File: src/rtl/max_priority_queue_heap.sv
// Binary-heap priority queue (max or min ordering) with key+tag entries and a
// multi-cycle sift FSM. Define PQ_HWM_EN to add the high_water output.
module max_priority_queue_heap #(
  parameter int KEY_WIDTH = 8,
  parameter int TAG_WIDTH = 4,
  parameter int PQ_DEPTH  = 8,
  parameter int MIN_MODE  = 0
) (
  input  logic                             clk,
  input  logic                             reset,
  input  logic [KEY_WIDTH-1:0]             data_in,
  input  logic [TAG_WIDTH-1:0]             tag_in,
  input  logic                             valid_in,
  input  logic [1:0]                       op,
  input  logic                             ready_in,
  output logic                             ready_out,
  output logic [KEY_WIDTH-1:0]             pq_out,
  output logic [TAG_WIDTH-1:0]             tag_out,
  output logic                             valid_out,
  output logic [$clog2(PQ_DEPTH+1)-1:0]    count,
  output logic                             full,
  output logic                             empty,
  output logic                             err
`ifdef PQ_HWM_EN
  ,
  output logic [$clog2(PQ_DEPTH+1)-1:0]    high_water
`endif
);

  localparam int CW = $clog2(PQ_DEPTH+1);
  localparam int IW = $clog2(PQ_DEPTH);

  localparam logic [1:0] OP_PUSH    = 2'b01;
  localparam logic [1:0] OP_POP     = 2'b10;
  localparam logic [1:0] OP_REPLACE = 2'b11;

  // Command handshake: a command is taken on a rising edge when valid_in and
  // ready_out are both high; POP and REPLACE additionally need ready_in high.
  typedef enum logic [1:0] {IDLE, SIFT_UP, SIFT_DOWN} state_t;

  state_t               state, state_nxt;
  logic [IW-1:0]        idx, idx_nxt;
  logic [CW-1:0]        cnt, cnt_nxt, cnt_m1;
  logic                 err_nxt;

  logic [KEY_WIDTH-1:0] heap_key [PQ_DEPTH];
  logic [TAG_WIDTH-1:0] heap_tag [PQ_DEPTH];

  logic                 wr_en;
  logic [IW-1:0]        wr_idx;
  logic [KEY_WIDTH-1:0] wr_key;
  logic [TAG_WIDTH-1:0] wr_tag;
  logic                 swap_en;
  logic [IW-1:0]        swap_a, swap_b;

  logic                 is_empty, is_full, accept, push_like;
  logic [IW-1:0]        ins_idx, last_idx, parent_idx;
  logic [IW+1:0]        l_full, r_full, cnt_ext;
  logic                 has_l, has_r;
  logic [IW-1:0]        l_idx, r_idx, child_idx;

  function automatic logic higher(input logic [KEY_WIDTH-1:0] a,
                                  input logic [KEY_WIDTH-1:0] b);
    if (MIN_MODE != 0) return a < b;
    else               return a > b;
  endfunction

  assign is_empty  = (cnt == '0);
  assign is_full   = (cnt == CW'(PQ_DEPTH));
  assign cnt_m1    = cnt - CW'(1);
  assign ins_idx   = cnt[IW-1:0];
  assign last_idx  = cnt_m1[IW-1:0];
  assign accept    = valid_in && ready_out &&
                     ((op == OP_PUSH) || (((op == OP_POP) || (op == OP_REPLACE)) && ready_in));
  // REPLACE into an empty queue is treated exactly as a PUSH.
  assign push_like = (op == OP_PUSH) || ((op == OP_REPLACE) && is_empty);

  assign parent_idx = (idx - IW'(1)) >> 1;

  // Children indices are formed two bits wider so they never wrap before the
  // bound check against the current count.
  assign l_full    = {1'b0, idx, 1'b1};
  assign r_full    = l_full + (IW+2)'(1);
  assign cnt_ext   = (IW+2)'(cnt);
  assign has_l     = (l_full < cnt_ext);
  assign has_r     = (r_full < cnt_ext);
  assign l_idx     = has_l ? l_full[IW-1:0] : '0;
  assign r_idx     = has_r ? r_full[IW-1:0] : '0;
  assign child_idx = (has_r && higher(heap_key[r_idx], heap_key[l_idx])) ? r_idx : l_idx;

  always_comb begin
    state_nxt = state;
    idx_nxt   = idx;
    cnt_nxt   = cnt;
    err_nxt   = 1'b0;
    wr_en     = 1'b0;
    wr_idx    = '0;
    wr_key    = data_in;
    wr_tag    = tag_in;
    swap_en   = 1'b0;
    swap_a    = '0;
    swap_b    = '0;
    case (state)
      IDLE: begin
        if (accept) begin
          if (push_like) begin
            if (is_full) begin
              err_nxt = 1'b1;
            end else begin
              wr_en   = 1'b1;
              wr_idx  = ins_idx;
              cnt_nxt = cnt + CW'(1);
              if (!is_empty) begin
                state_nxt = SIFT_UP;
                idx_nxt   = ins_idx;
              end
            end
          end else if (op == OP_POP) begin
            if (is_empty) begin
              err_nxt = 1'b1;
            end else if (cnt == CW'(1)) begin
              cnt_nxt = '0;
            end else begin
              // Last leaf moves to the root, then sinks.
              wr_en     = 1'b1;
              wr_idx    = '0;
              wr_key    = heap_key[last_idx];
              wr_tag    = heap_tag[last_idx];
              cnt_nxt   = cnt_m1;
              state_nxt = SIFT_DOWN;
              idx_nxt   = '0;
            end
          end else begin
            wr_en     = 1'b1;
            wr_idx    = '0;
            state_nxt = SIFT_DOWN;
            idx_nxt   = '0;
          end
        end
      end
      SIFT_UP: begin
        if (idx == '0) begin
          state_nxt = IDLE;
        end else if (higher(heap_key[idx], heap_key[parent_idx])) begin
          swap_en = 1'b1;
          swap_a  = idx;
          swap_b  = parent_idx;
          idx_nxt = parent_idx;
        end else begin
          state_nxt = IDLE;
        end
      end
      SIFT_DOWN: begin
        if (has_l && higher(heap_key[child_idx], heap_key[idx])) begin
          swap_en = 1'b1;
          swap_a  = idx;
          swap_b  = child_idx;
          idx_nxt = child_idx;
        end else begin
          state_nxt = IDLE;
        end
      end
      default: state_nxt = IDLE;
    endcase
  end

  always_ff @(posedge clk or negedge reset) begin
    if (!reset) begin
      state <= IDLE;
      idx   <= '0;
      cnt   <= '0;
      err   <= 1'b0;
    end else begin
      state <= state_nxt;
      idx   <= idx_nxt;
      cnt   <= cnt_nxt;
      err   <= err_nxt;
    end
  end

  // Storage needs no reset: count alone defines which entries are live.
  always_ff @(posedge clk) begin
    if (wr_en) begin
      heap_key[wr_idx] <= wr_key;
      heap_tag[wr_idx] <= wr_tag;
    end else if (swap_en) begin
      heap_key[swap_a] <= heap_key[swap_b];
      heap_key[swap_b] <= heap_key[swap_a];
      heap_tag[swap_a] <= heap_tag[swap_b];
      heap_tag[swap_b] <= heap_tag[swap_a];
    end
  end

`ifdef PQ_HWM_EN
  always_ff @(posedge clk or negedge reset) begin
    if (!reset) begin
      high_water <= '0;
    end else if (cnt_nxt > high_water) begin
      high_water <= cnt_nxt;
    end
  end
`endif

  assign ready_out = (state == IDLE);
  assign valid_out = ready_out && !is_empty;
  assign pq_out    = valid_out ? heap_key[0] : '0;
  assign tag_out   = valid_out ? heap_tag[0] : '0;
  assign count     = cnt;
  assign full      = is_full;
  assign empty     = is_empty;

endmodule

File: config.mk
export PLATFORM = asap7
export DESIGN_NAME = max_priority_queue_heap
export DESIGN_NICKNAME = d
export VERILOG_FILES = /design/src/rtl/max_priority_queue_heap.sv
export SDC_FILE = /design/constraint.sdc
export NUM_CORES = 1
export LEC_CHECK = 0
export BUFFER_PORTS_ARGS = -buffer_cell BUFx4_ASAP7_75t_R
export CAP_MARGIN = 20
export CORE_ASPECT_RATIO = 1.5
export CORE_MARGIN = 1
export CORE_UTILIZATION = 45
export CORNER = TC
export DETAILED_ROUTE_END_ITERATION = 16
export GPL_TIMING_DRIVEN = 0
export MAX_ROUTING_LAYER = M5
export PLACE_DENSITY = 0.7
export RECOVER_POWER = 25
export SLEW_MARGIN = 20
export SYNTH_ARGS = -nofsm -noshare
export SYNTH_HDL_FRONTEND = slang
export SYNTH_SLANG_ARGS = --single-unit
File: constraint.sdc
# times in ps, capacitances in fF
create_clock -name clk -period 1020 [get_ports clk]
set_clock_uncertainty 5 [all_clocks]
set_input_delay 153 -clock clk [delete_from_list [all_inputs] [get_ports clk]]
set_output_delay 153 -clock clk [all_outputs]
set_load 1 [all_outputs]
==> results of run 1 <==
==> through the flow <==
stage	hold slack [ps]	instance area, µm²	setup WS (ps)
after floorplan	66.9	173	136
after global placement	74.3	182	9.53
after detailed placement	74.6	182	8.56
after CTS	74.9	186	1.64
after global routing	79.3	186	1.50
final	76.7	186	7.13
==> timing repair <==
item | 4_1_cts | 5_1_grt
setup buffers | 0 | 3
endpoints found under the setup margin | 0 | 88
gates resized for setup | 0 | 4
==> cell usage after synthesis (all sizes together), types with 2 or more instances <==
cell type | count | area, µm²
INV | 118 | 5.22
OA31 | 16 | 3.50
OR3 | 80 | 7.00
OR4 | 3 | 0.306
AO221 | 78 | 11.4
XNOR2 | 24 | 3.85
NAND2 | 120 | 10.6
XOR2 | 8 | 1.33
AOI22 | 8 | 1.17
NOR3 | 4 | 0.642
AO222 | 16 | 2.80
NAND3 | 4 | 0.642
AOI211 | 18 | 3.15
AOI21 | 18 | 2.10
AND4 | 15 | 1.56
NOR2 | 67 | 5.98
AND2 | 116 | 10.3
MAJ | 11 | 1.44
OR2 | 21 | 1.84
AND5 | 6 | 0.700
AO31 | 2 | 0.467
OAI21 | 18 | 2.10
AO22 | 15 | 2.00
AO21 | 145 | 12.7
OA211 | 85 | 9.91
DFFHQN | 96 | 28.0
OA222 | 15 | 2.62
BUF | 139 | 11.9
AOI221 | 5 | 1.02
AND3 | 60 | 5.26
OA22 | 19 | 2.77
AO211 | 5 | 1.17
OAI22 | 27 | 3.94
AO32 | 30 | 3.50
DFFASRHQN | 10 | 3.79
OA21 | 58 | 5.92
==> worst max-delay path, cell delays in order (launching register included) <==
cell and delay, ps:
DFFASRHQNx1 76, INVx2 33, OA211x2 53, AOI221x1 39, BUFx3 43, AND2x2 27, AOI221x1 28, OA211x2 42
OR4x1 40, AO31x2 34, AOI22x1 49, BUFx4f 38, AND3x1 27, OR3x1 17, AND4x1 45, XNOR2x2 40
OR3x1 37, AO211x2 33, AOI21x1 19, BUFx3 35, AND3x1 51, NAND2x2 33, OA31x2 46, BUFx2 40
AND2x2 31, AO221x1 30
==> how the worst max path moves through the flow <==
stage | to | slack, ps | cells after the start
after floorplan | heap_tag[0][3] | 136 | 28
after global routing | heap_key[5][2] | 2 | 26
after CTS | heap_key[1][4] | 2 | 25
after detailed placement | heap_key[1][4] | 9 | 25
after global placement | heap_key[1][0] | 10 | 25
final | heap_key[5][2] | 7 | 25
==> flip-flops by register name (all words and copies together), names as in the netlist <==
name	cells
count	4
idx	3
heap_key	64
heap_tag	32
err	1
state	2
==> per-layer routing <==
layer,share of wire [%],GRT usage [%]
M6,0,-
M3,52,37.0
M7,0,-
M4,11,2.54
M5,8.1,7.45
M2,28,30.3
==> cells by family (layout without fill, tap and decap cells) <==
kind of cell	after synthesis	in the layout	synth area share, %
flip-flops	106	106	18.4
AND/OR/NAND/NOR	496	496	25.9
AO/OA/AOI/OAI	580	580	42.0
XOR/XNOR	32	32	2.99
adder cells (fa/ha/maj)	11	11	0.834
other	1	10	0.0253
buffers and inverters	257	314	9.92
==> layout make-up <==
cell class	count	area, µm²	share of cell area, %
Tie cell	10	0.437	0.235
Timing Repair Buffer	41	4.11	2.21
Multi-Input combinational cell	1119	124	66.8
Clock buffer	12	2.52	1.36
Inverter	118	5.23	2.82
Clock inverter	4	0.642	0.345
Sequential cell	106	31.8	17.1
Buffer	139	11.9	6.41
Tap cell	176	5.13	2.76
==> impl_metrics.py, run 1 <==
metrics = {
    "status": {
        "status": "finished clean",
    },
    "final_layout": {
        "fin_cells": 1725,
        "fin_util_pct": 49.1,
        "mostFrequentLayoutCell": "AO21x1",
        "syn2layout_area_growth_pct": 7.47,
        "diodes": 0,
        "fin_nets": 1562,
        "fillers": 2118,
        "drive_above_1_share_pct": 39.3,
        "layout_common_cells": "AO21x1 (144), NAND2x1 (117), AND2x2 (114)",
    },
    "route": {
        "vias": 16800,
        "drt_pass1_iterations": 4,
        "drcViolationCount": 0,
        "ant_nets": 0,
        "wl_m2_um": 1850,
        "wirelength_um": 6480,
        "drt-wirelength-per-cell_um": 3.76,
        "viasPerCell": 9.76,
        "wl_m4_um": 720,
        "first_iter_violations": 534,
        "route.m3.wl_um": 3390,
    },
    "yosys": {
        "ys_seq_elements": 106,
        "synthesis.area_um2": 173,
        "synth_flop_cell": "DFFHQNx1",
        "yosysWarnings": 1,
        "synth_area_per_cell_um2": 0.117,
        "synth_seq_area_share_pct": 18.4,
        "async_flop_share_pct": 9.43,
        "syn-instance-count": 1483,
        "ys_types": 53,
    },
    "flow_run": {
        "cap_viol_max_count": 0,
    },
    "clock_tree": {
        "cts_sinks": 106,
        "cts_hold_buf": 0,
        "clock_path_buffers": 2,
        "insertion_delay_ps": 61,
        "cts_root_buffer": "BUFx8",
        "path_clk_slew_ps": 23,
        "cts_buffers": 9,
        "h-tree-depth": 3,
        "cts_tree": "built",
    },
    "die": {
        "die_w_um": 18.0,
        "rows": 88,
        "start_util_pct": 45.7,
        "core_region_area_um2": 378,
        "ios": 39,
        "dieArea_um2": 468,
        "die_h_um": 26.0,
    },
    "timing": {
        "finalHoldViolCount": 0,
        "finalWorstPathRequiredPeriod_ps": 1013,
        "setup_viol": 0,
        "slew_violations": 0,
        "fin_crit_sh_pct": 99.3,
        "worstMarginPinSlew_ps": 125,
        "slew_headroom_pct": 60.9,
        "grt_setup_unrepaired": "false",
        "fmax_ghz": 0.987,
        "tns_ps": 0,
    },
    "min_path": {
        "holdPathStages": 2,
        "hp-start": "heap_tag[4][3]",
        "hp-class": "flop to flop",
        "worstHoldEndpoint": "heap_tag[4][3]",
    },
    "worst_setup_path": {
        "cp_data_arrival_time_ps": 1064,
        "criticalPathCategory": "flop to flop",
        "crit_fanout": 10,
        "worstSetupStartpointType": "flop",
        "crit-reg2reg-launch": "count[2]",
        "crit_path_end_kind": "flop",
        "cp-startpoint": "count[2]",
        "r2r_slack_ps": 7,
        "timing.rr.end": "heap_key[5][2]",
        "worst-endpoint-required_ps": 1071,
        "r2r_cells": 25,
    },
    "placed_design": {
        "dp_hpwl_um": 5190,
        "dp_cells": 1706,
        "portBuffers": 38,
        "place_congestion": 0.897,
    },
    "global_route": {
        "grt_pass1_vias": 13900,
        "track_usage_pct": 20.9,
        "grt_pass1_wl_um": 8970,
        "grt_max_degree": 19,
        "grt-ovfl-total": 0,
    },
}
Power of run 1 is left out: the tool's default activity adds up to more than one toggle a clock period on the data nets, which glitch-free logic cannot reach.
==> run 2: changes to the inputs <==
CORE_UTILIZATION = 55   (was 45)
PLACE_DENSITY = 0.81   (was 0.7)
SLEW_MARGIN = 25   (was 20)
==> impl_metrics.py, run 2 (synthesis results as in run 1) <==
metrics = {
    "worst_setup_path": {
        "crit_slowest_cell": "DFFASRHQNx1",
        "crit_family": "compound AO/OA/AOI/OAI gates",
        "cp_data_arrival_time_ps": 1060,
        "crit_buf_inv": 4,
        "worst-endpoint-required_ps": 1070,
        "crit_fanout": 10,
        "r2r_cells": 24,
        "path_depth": 24,
        "crit_path_end_kind": "flop",
        "max_stage_delay_ps": 76,
        "crit_chain": "INVx2 > OA211x2 > AOI221x1 > BUFx3 > AND2x2 > AOI221x1 > OA211x2 > OR4x1 > AO31x2 > AOI211x1 > AO21x1 > OR3x1 > AND4x1 > XNOR2x2 > OR3x1 > AO211x2 > AOI21x1 > BUFx3 > AND3x1 > NAND2x2 > OA31x2 > BUFx2 > AND2x2 > AO221x1",
        "worstSetupStartpointType": "flop",
        "criticalPathCategory": "flop to flop",
    },
    "route": {
        "drt-wirelength-per-cell_um": 3.64,
        "first_iter_violations": 622,
        "wirelength_um": 6220,
        "drt_pass1_iterations": 5,
        "viasPerCell": 9.84,
        "vias": 16800,
        "ant_nets": 0,
        "drcViolationCount": 0,
    },
    "global_route": {
        "grt_pass1_wl_um": 8740,
        "grt-ovfl-total": 0,
        "track_usage_pct": 24.4,
        "grt_pass1_vias": 14200,
        "grt_max_degree": 18,
    },
    "timing": {
        "grt_setup_unrepaired": "false",
        "slew_violations": 0,
        "finalHoldViolCount": 0,
        "slew_headroom_pct": 62.2,
        "worstMarginPinSlew_ps": 121,
        "fin_crit_sh_pct": 99.0,
        "tns_ps": 0,
        "finalWorstPathRequiredPeriod_ps": 1010,
        "fmax_ghz": 0.990,
        "setup_viol": 0,
    },
    "placed_design": {
        "portBuffers": 38,
        "dp_hpwl_um": 4930,
        "dp_cells": 1690,
        "place_congestion": 0.915,
    },
    "min_path": {
        "hp-class": "flop to flop",
        "holdPathStages": 2,
    },
    "die": {
        "ios": 39,
        "core_region_area_um2": 311,
        "die_h_um": 23.7,
        "start_util_pct": 55.6,
        "dieArea_um2": 391,
        "rows": 80,
        "die_w_um": 16.5,
    },
    "final_layout": {
        "largest_reg_flops": 64,
        "fin_nets": 1562,
        "largest-register": "heap_key",
        "fillers": 1670,
        "fin_cells": 1709,
        "layout_common_cells": "AO21x1 (144), NAND2x1 (117), AND2x2 (114)",
        "diodes": 0,
        "mostFrequentLayoutCell": "AO21x1",
        "drive_above_1_share_pct": 39.3,
        "fin_util_pct": 59.4,
        "syn2layout_area_growth_pct": 6.99,
    },
    "clock_tree": {
        "cts_root_buffer": "BUFx8",
        "insertion_delay_ps": 61,
        "path_clk_slew_ps": 22,
        "h-tree-depth": 3,
        "cts_tree": "built",
        "cts_buffers": 9,
        "clock_path_buffers": 2,
        "cts_hold_buf": 0,
        "cts_sinks": 106,
    },
    "flow_run": {
        "cap_viol_max_count": 0,
    },
    "status": {
        "status": "finished clean",
    },
}
[run 2: cell type report]
type	count	area [µm²]	share of cell area [%]
clock buffer	12	1.92	1.04
tap	160	4.67	2.52
buffer	139	11.9	6.44
clock inverter	4	0.816	0.441
tie	10	0.437	0.236
inverter	118	5.23	2.83
multi-input combinational	1119	124	67.1
timing repair buffer	41	4.17	2.25
sequential	106	31.8	17.2
[run 2: metrics by stage]
| stage | setup slack, ps | hold WS [ps] | instance area (µm²) |
|---|---|---|---|
| after floorplan | 136 | 66.9 | 173 |
| after global placement | 16.1 | 74.3 | 182 |
| after detailed placement | 10.1 | 74.5 | 182 |
| after CTS | 5.82 | 74.7 | 185 |
| after global routing | 4.81 | 79.0 | 185 |
| final | 9.87 | 76.7 | 185 |
[run 2: final timing paths]
check / from / to / slack, ps
max: count[2] / heap_key[5][2] / 10
min: heap_tag[3][2] / heap_tag[3][2] / 77
max reg2reg: count[2] / heap_key[5][2] / 10
min reg2reg: heap_tag[3][2] / heap_tag[3][2] / 77
max in group asynchronous: reset / state[1] / 912
min in group asynchronous: reset / err / 80
[run 2: tightest hold or removal path, cell delays in order, from the launching register on]
cell      delay, ps
DFFHQNx1         55
INVx1            15
AO221x1          26
[run 2: per-layer routing]
metal / GRT usage [%] / wire, µm / vias to the layer above
M1: - / - / 5612
M2: 35.5 / 1640 / 8677
M3: 42.3 / 3210 / 2079
M4: 3.45 / 841 / 457
M5: 9.02 / 530 / 0
M6: - / 0 / 0
M7: - / 0 / -
[run 2: repair_timing]
item,in CTS,in global routing
resized for setup,0,3
setup buffers,0,3
endpoints found under the setup margin,0,96
Power of run 2 is left out for the same reason.
==> run 3: changes to the inputs <==
CELL_PAD_IN_SITES_DETAIL_PLACEMENT = 0   (was default)
CELL_PAD_IN_SITES_GLOBAL_PLACEMENT = 1   (was default)
CORE_UTILIZATION = 46   (was 55)
PLACE_DENSITY = 0.87   (was 0.81)
clock period = 840 ps   (was 1020 ps; I/O delays follow)
==> impl_metrics.py, run 3 (synthesis results as in run 1) <==
metrics = {
    "status": {
        "status": "finished with violations",
        "violations": "setup timing",
    },
    "clock_tree": {
        "cts_hold_buf": 0,
        "cts_buffers": 9,
        "h-tree-depth": 3,
        "path_clk_slew_ps": 21,
        "insertion_delay_ps": 62,
        "cts_root_buffer": "BUFx8",
        "clock_path_buffers": 2,
        "cts_sinks": 106,
        "cts_tree": "built",
    },
    "final_layout": {
        "mostFrequentLayoutCell": "AO21x1",
        "drive_above_1_share_pct": 43.9,
        "multiInputGateArea_um2": 126,
        "fin_util_pct": 53.6,
        "largest_reg_flops": 64,
        "layout_common_cells": "AO21x1 (138), INVx1 (112), NAND2x1 (111)",
        "fin_nets": 1637,
        "fin_cells": 1796,
        "fillers": 1959,
        "diodes": 0,
        "syn2layout_area_growth_pct": 14.7,
        "largest-register": "heap_key",
        "register_area_um2": 31.8,
    },
    "worst_setup_path": {
        "worst-endpoint-required_ps": 883,
        "cp_common_cell": "BUFx6f",
        "crit_fanout": 10,
        "worstSetupStartpointType": "flop",
        "criticalPathCategory": "flop to flop",
        "cp_data_arrival_time_ps": 968,
        "crit_slowest_cell": "DFFASRHQNx1",
        "max_stage_delay_ps": 60,
        "crit_path_end_kind": "flop",
    },
    "timing": {
        "grt_setup_unrepaired": "true",
        "slew_violations": 0,
        "setup_viol": 96,
        "fmax_ghz": 1.08,
        "layout_setup_ws_ps": -85.0,
        "tns_ps": -7307,
        "finalWorstPathRequiredPeriod_ps": 925,
        "fin_crit_sh_pct": 110,
        "worstMarginPinSlew_ps": 92.5,
        "finalHoldViolCount": 0,
        "slew_headroom_pct": 71.1,
    },
    "die": {
        "core_region_area_um2": 370,
        "start_util_pct": 46.7,
        "die_w_um": 17.8,
        "ios": 39,
        "rows": 87,
        "dieArea_um2": 459,
        "die_h_um": 25.8,
    },
    "route": {
        "drt_pass1_iterations": 5,
        "ant_nets": 0,
        "first_iter_violations": 717,
        "vias": 17400,
        "wirelength_um": 6940,
        "drt-wirelength-per-cell_um": 3.86,
        "viasPerCell": 9.71,
        "drcViolationCount": 0,
    },
    "global_route": {
        "grt_max_degree": 17,
        "track_usage_pct": 22.2,
        "grt_pass1_wl_um": 9380,
        "grt-ovfl-total": 0,
        "grt_pass1_vias": 14600,
    },
    "placed_design": {
        "dp_hpwl_um": 5210,
        "dp_cells": 1704,
        "pre_cts_slack_ps": -168,
        "portBuffers": 38,
        "place_congestion": 0.911,
    },
    "flow_run": {
        "cap_viol_max_count": 0,
    },
    "min_path": {
        "hp-class": "input pin to async pin",
    },
}
run 3: cell types whose count changed in the layout (fill, tap and decap cells not counted), moves of 6 or more:
cell	previous run	this run
BUFx6f	13	43
AND2x2	114	108
AO22x1	13	5
NAND2x1	117	111
BUFx4f	4	12
BUFx2	99	64
AO21x1	144	138
AO22x2	2	10
BUFx12f	2	15
BUFx3	27	81
AND2x4	2	8
NAND2x2	3	9
AO21x2	1	8
run 3: metal layers:
layer,wire length (µm),up-vias,GRT usage (%)
M7,0,-,-
M6,0,0,-
M5,709,0,9.61
M4,893,512,4.05
M3,3440,1979,37.3
M2,1890,9176,31.9
M1,-,5773,-
run 3: area by class of cell:
type,instances,share of cell area (%)
multi-input combinational,1123,63.7
sequential,106,16.0
buffer,136,7.52
tie,10,0.220
inverter,118,2.69
clock inverter,3,0.257
timing repair buffer,115,6.11
tap,174,2.56
clock buffer,11,0.933
run 3: worst paths after layout:
| path | from | end | slack (ps) | depth (start not counted) |
|---|---|---|---|---|
| max in group asynchronous | reset | idx[1] | 760 | 1 |
| min in group clk | heap_tag[3][2] | heap_tag[3][2] | 75 | 2 |
| worst max-delay path | idx[1] | heap_key[0][7] | -85 | 28 |
| worst min register to register | heap_tag[3][2] | heap_tag[3][2] | 75 | 2 |
| worst max register to register | idx[1] | heap_key[0][7] | -85 | 28 |
| worst min-delay path | reset | err | 54 | 1 |
run 3: per-stage QoR:
stage / hold WS, ps / area [µm²]
after detailed placement: 72.7 / 184
after global routing: 53.3 / 198
after floorplan: 66.5 / 175
after CTS: 55.5 / 194
final: 53.8 / 198
after global placement: 71.7 / 184
run 3: critical path, delay by kind of cell, from the launching register on:
family,cells,cell delay [ps]
fa+ha+maj,1,29
compound gates,13,421
buf+inv,8,181
xor+xnor,1,36
flops,1,60
simple gates,5,164
run 3: timing repair:
| item | CTS | global route |
|---|---|---|
| setup buffers | 43 | 29 |
| setup endpoints to repair | 99 | 96 |
| pin swaps | 22 | 59 |
| gates cloned | 7 | 3 |
| gates resized for setup | 81 | 46 |
Power of run 3 is left out for the same reason.
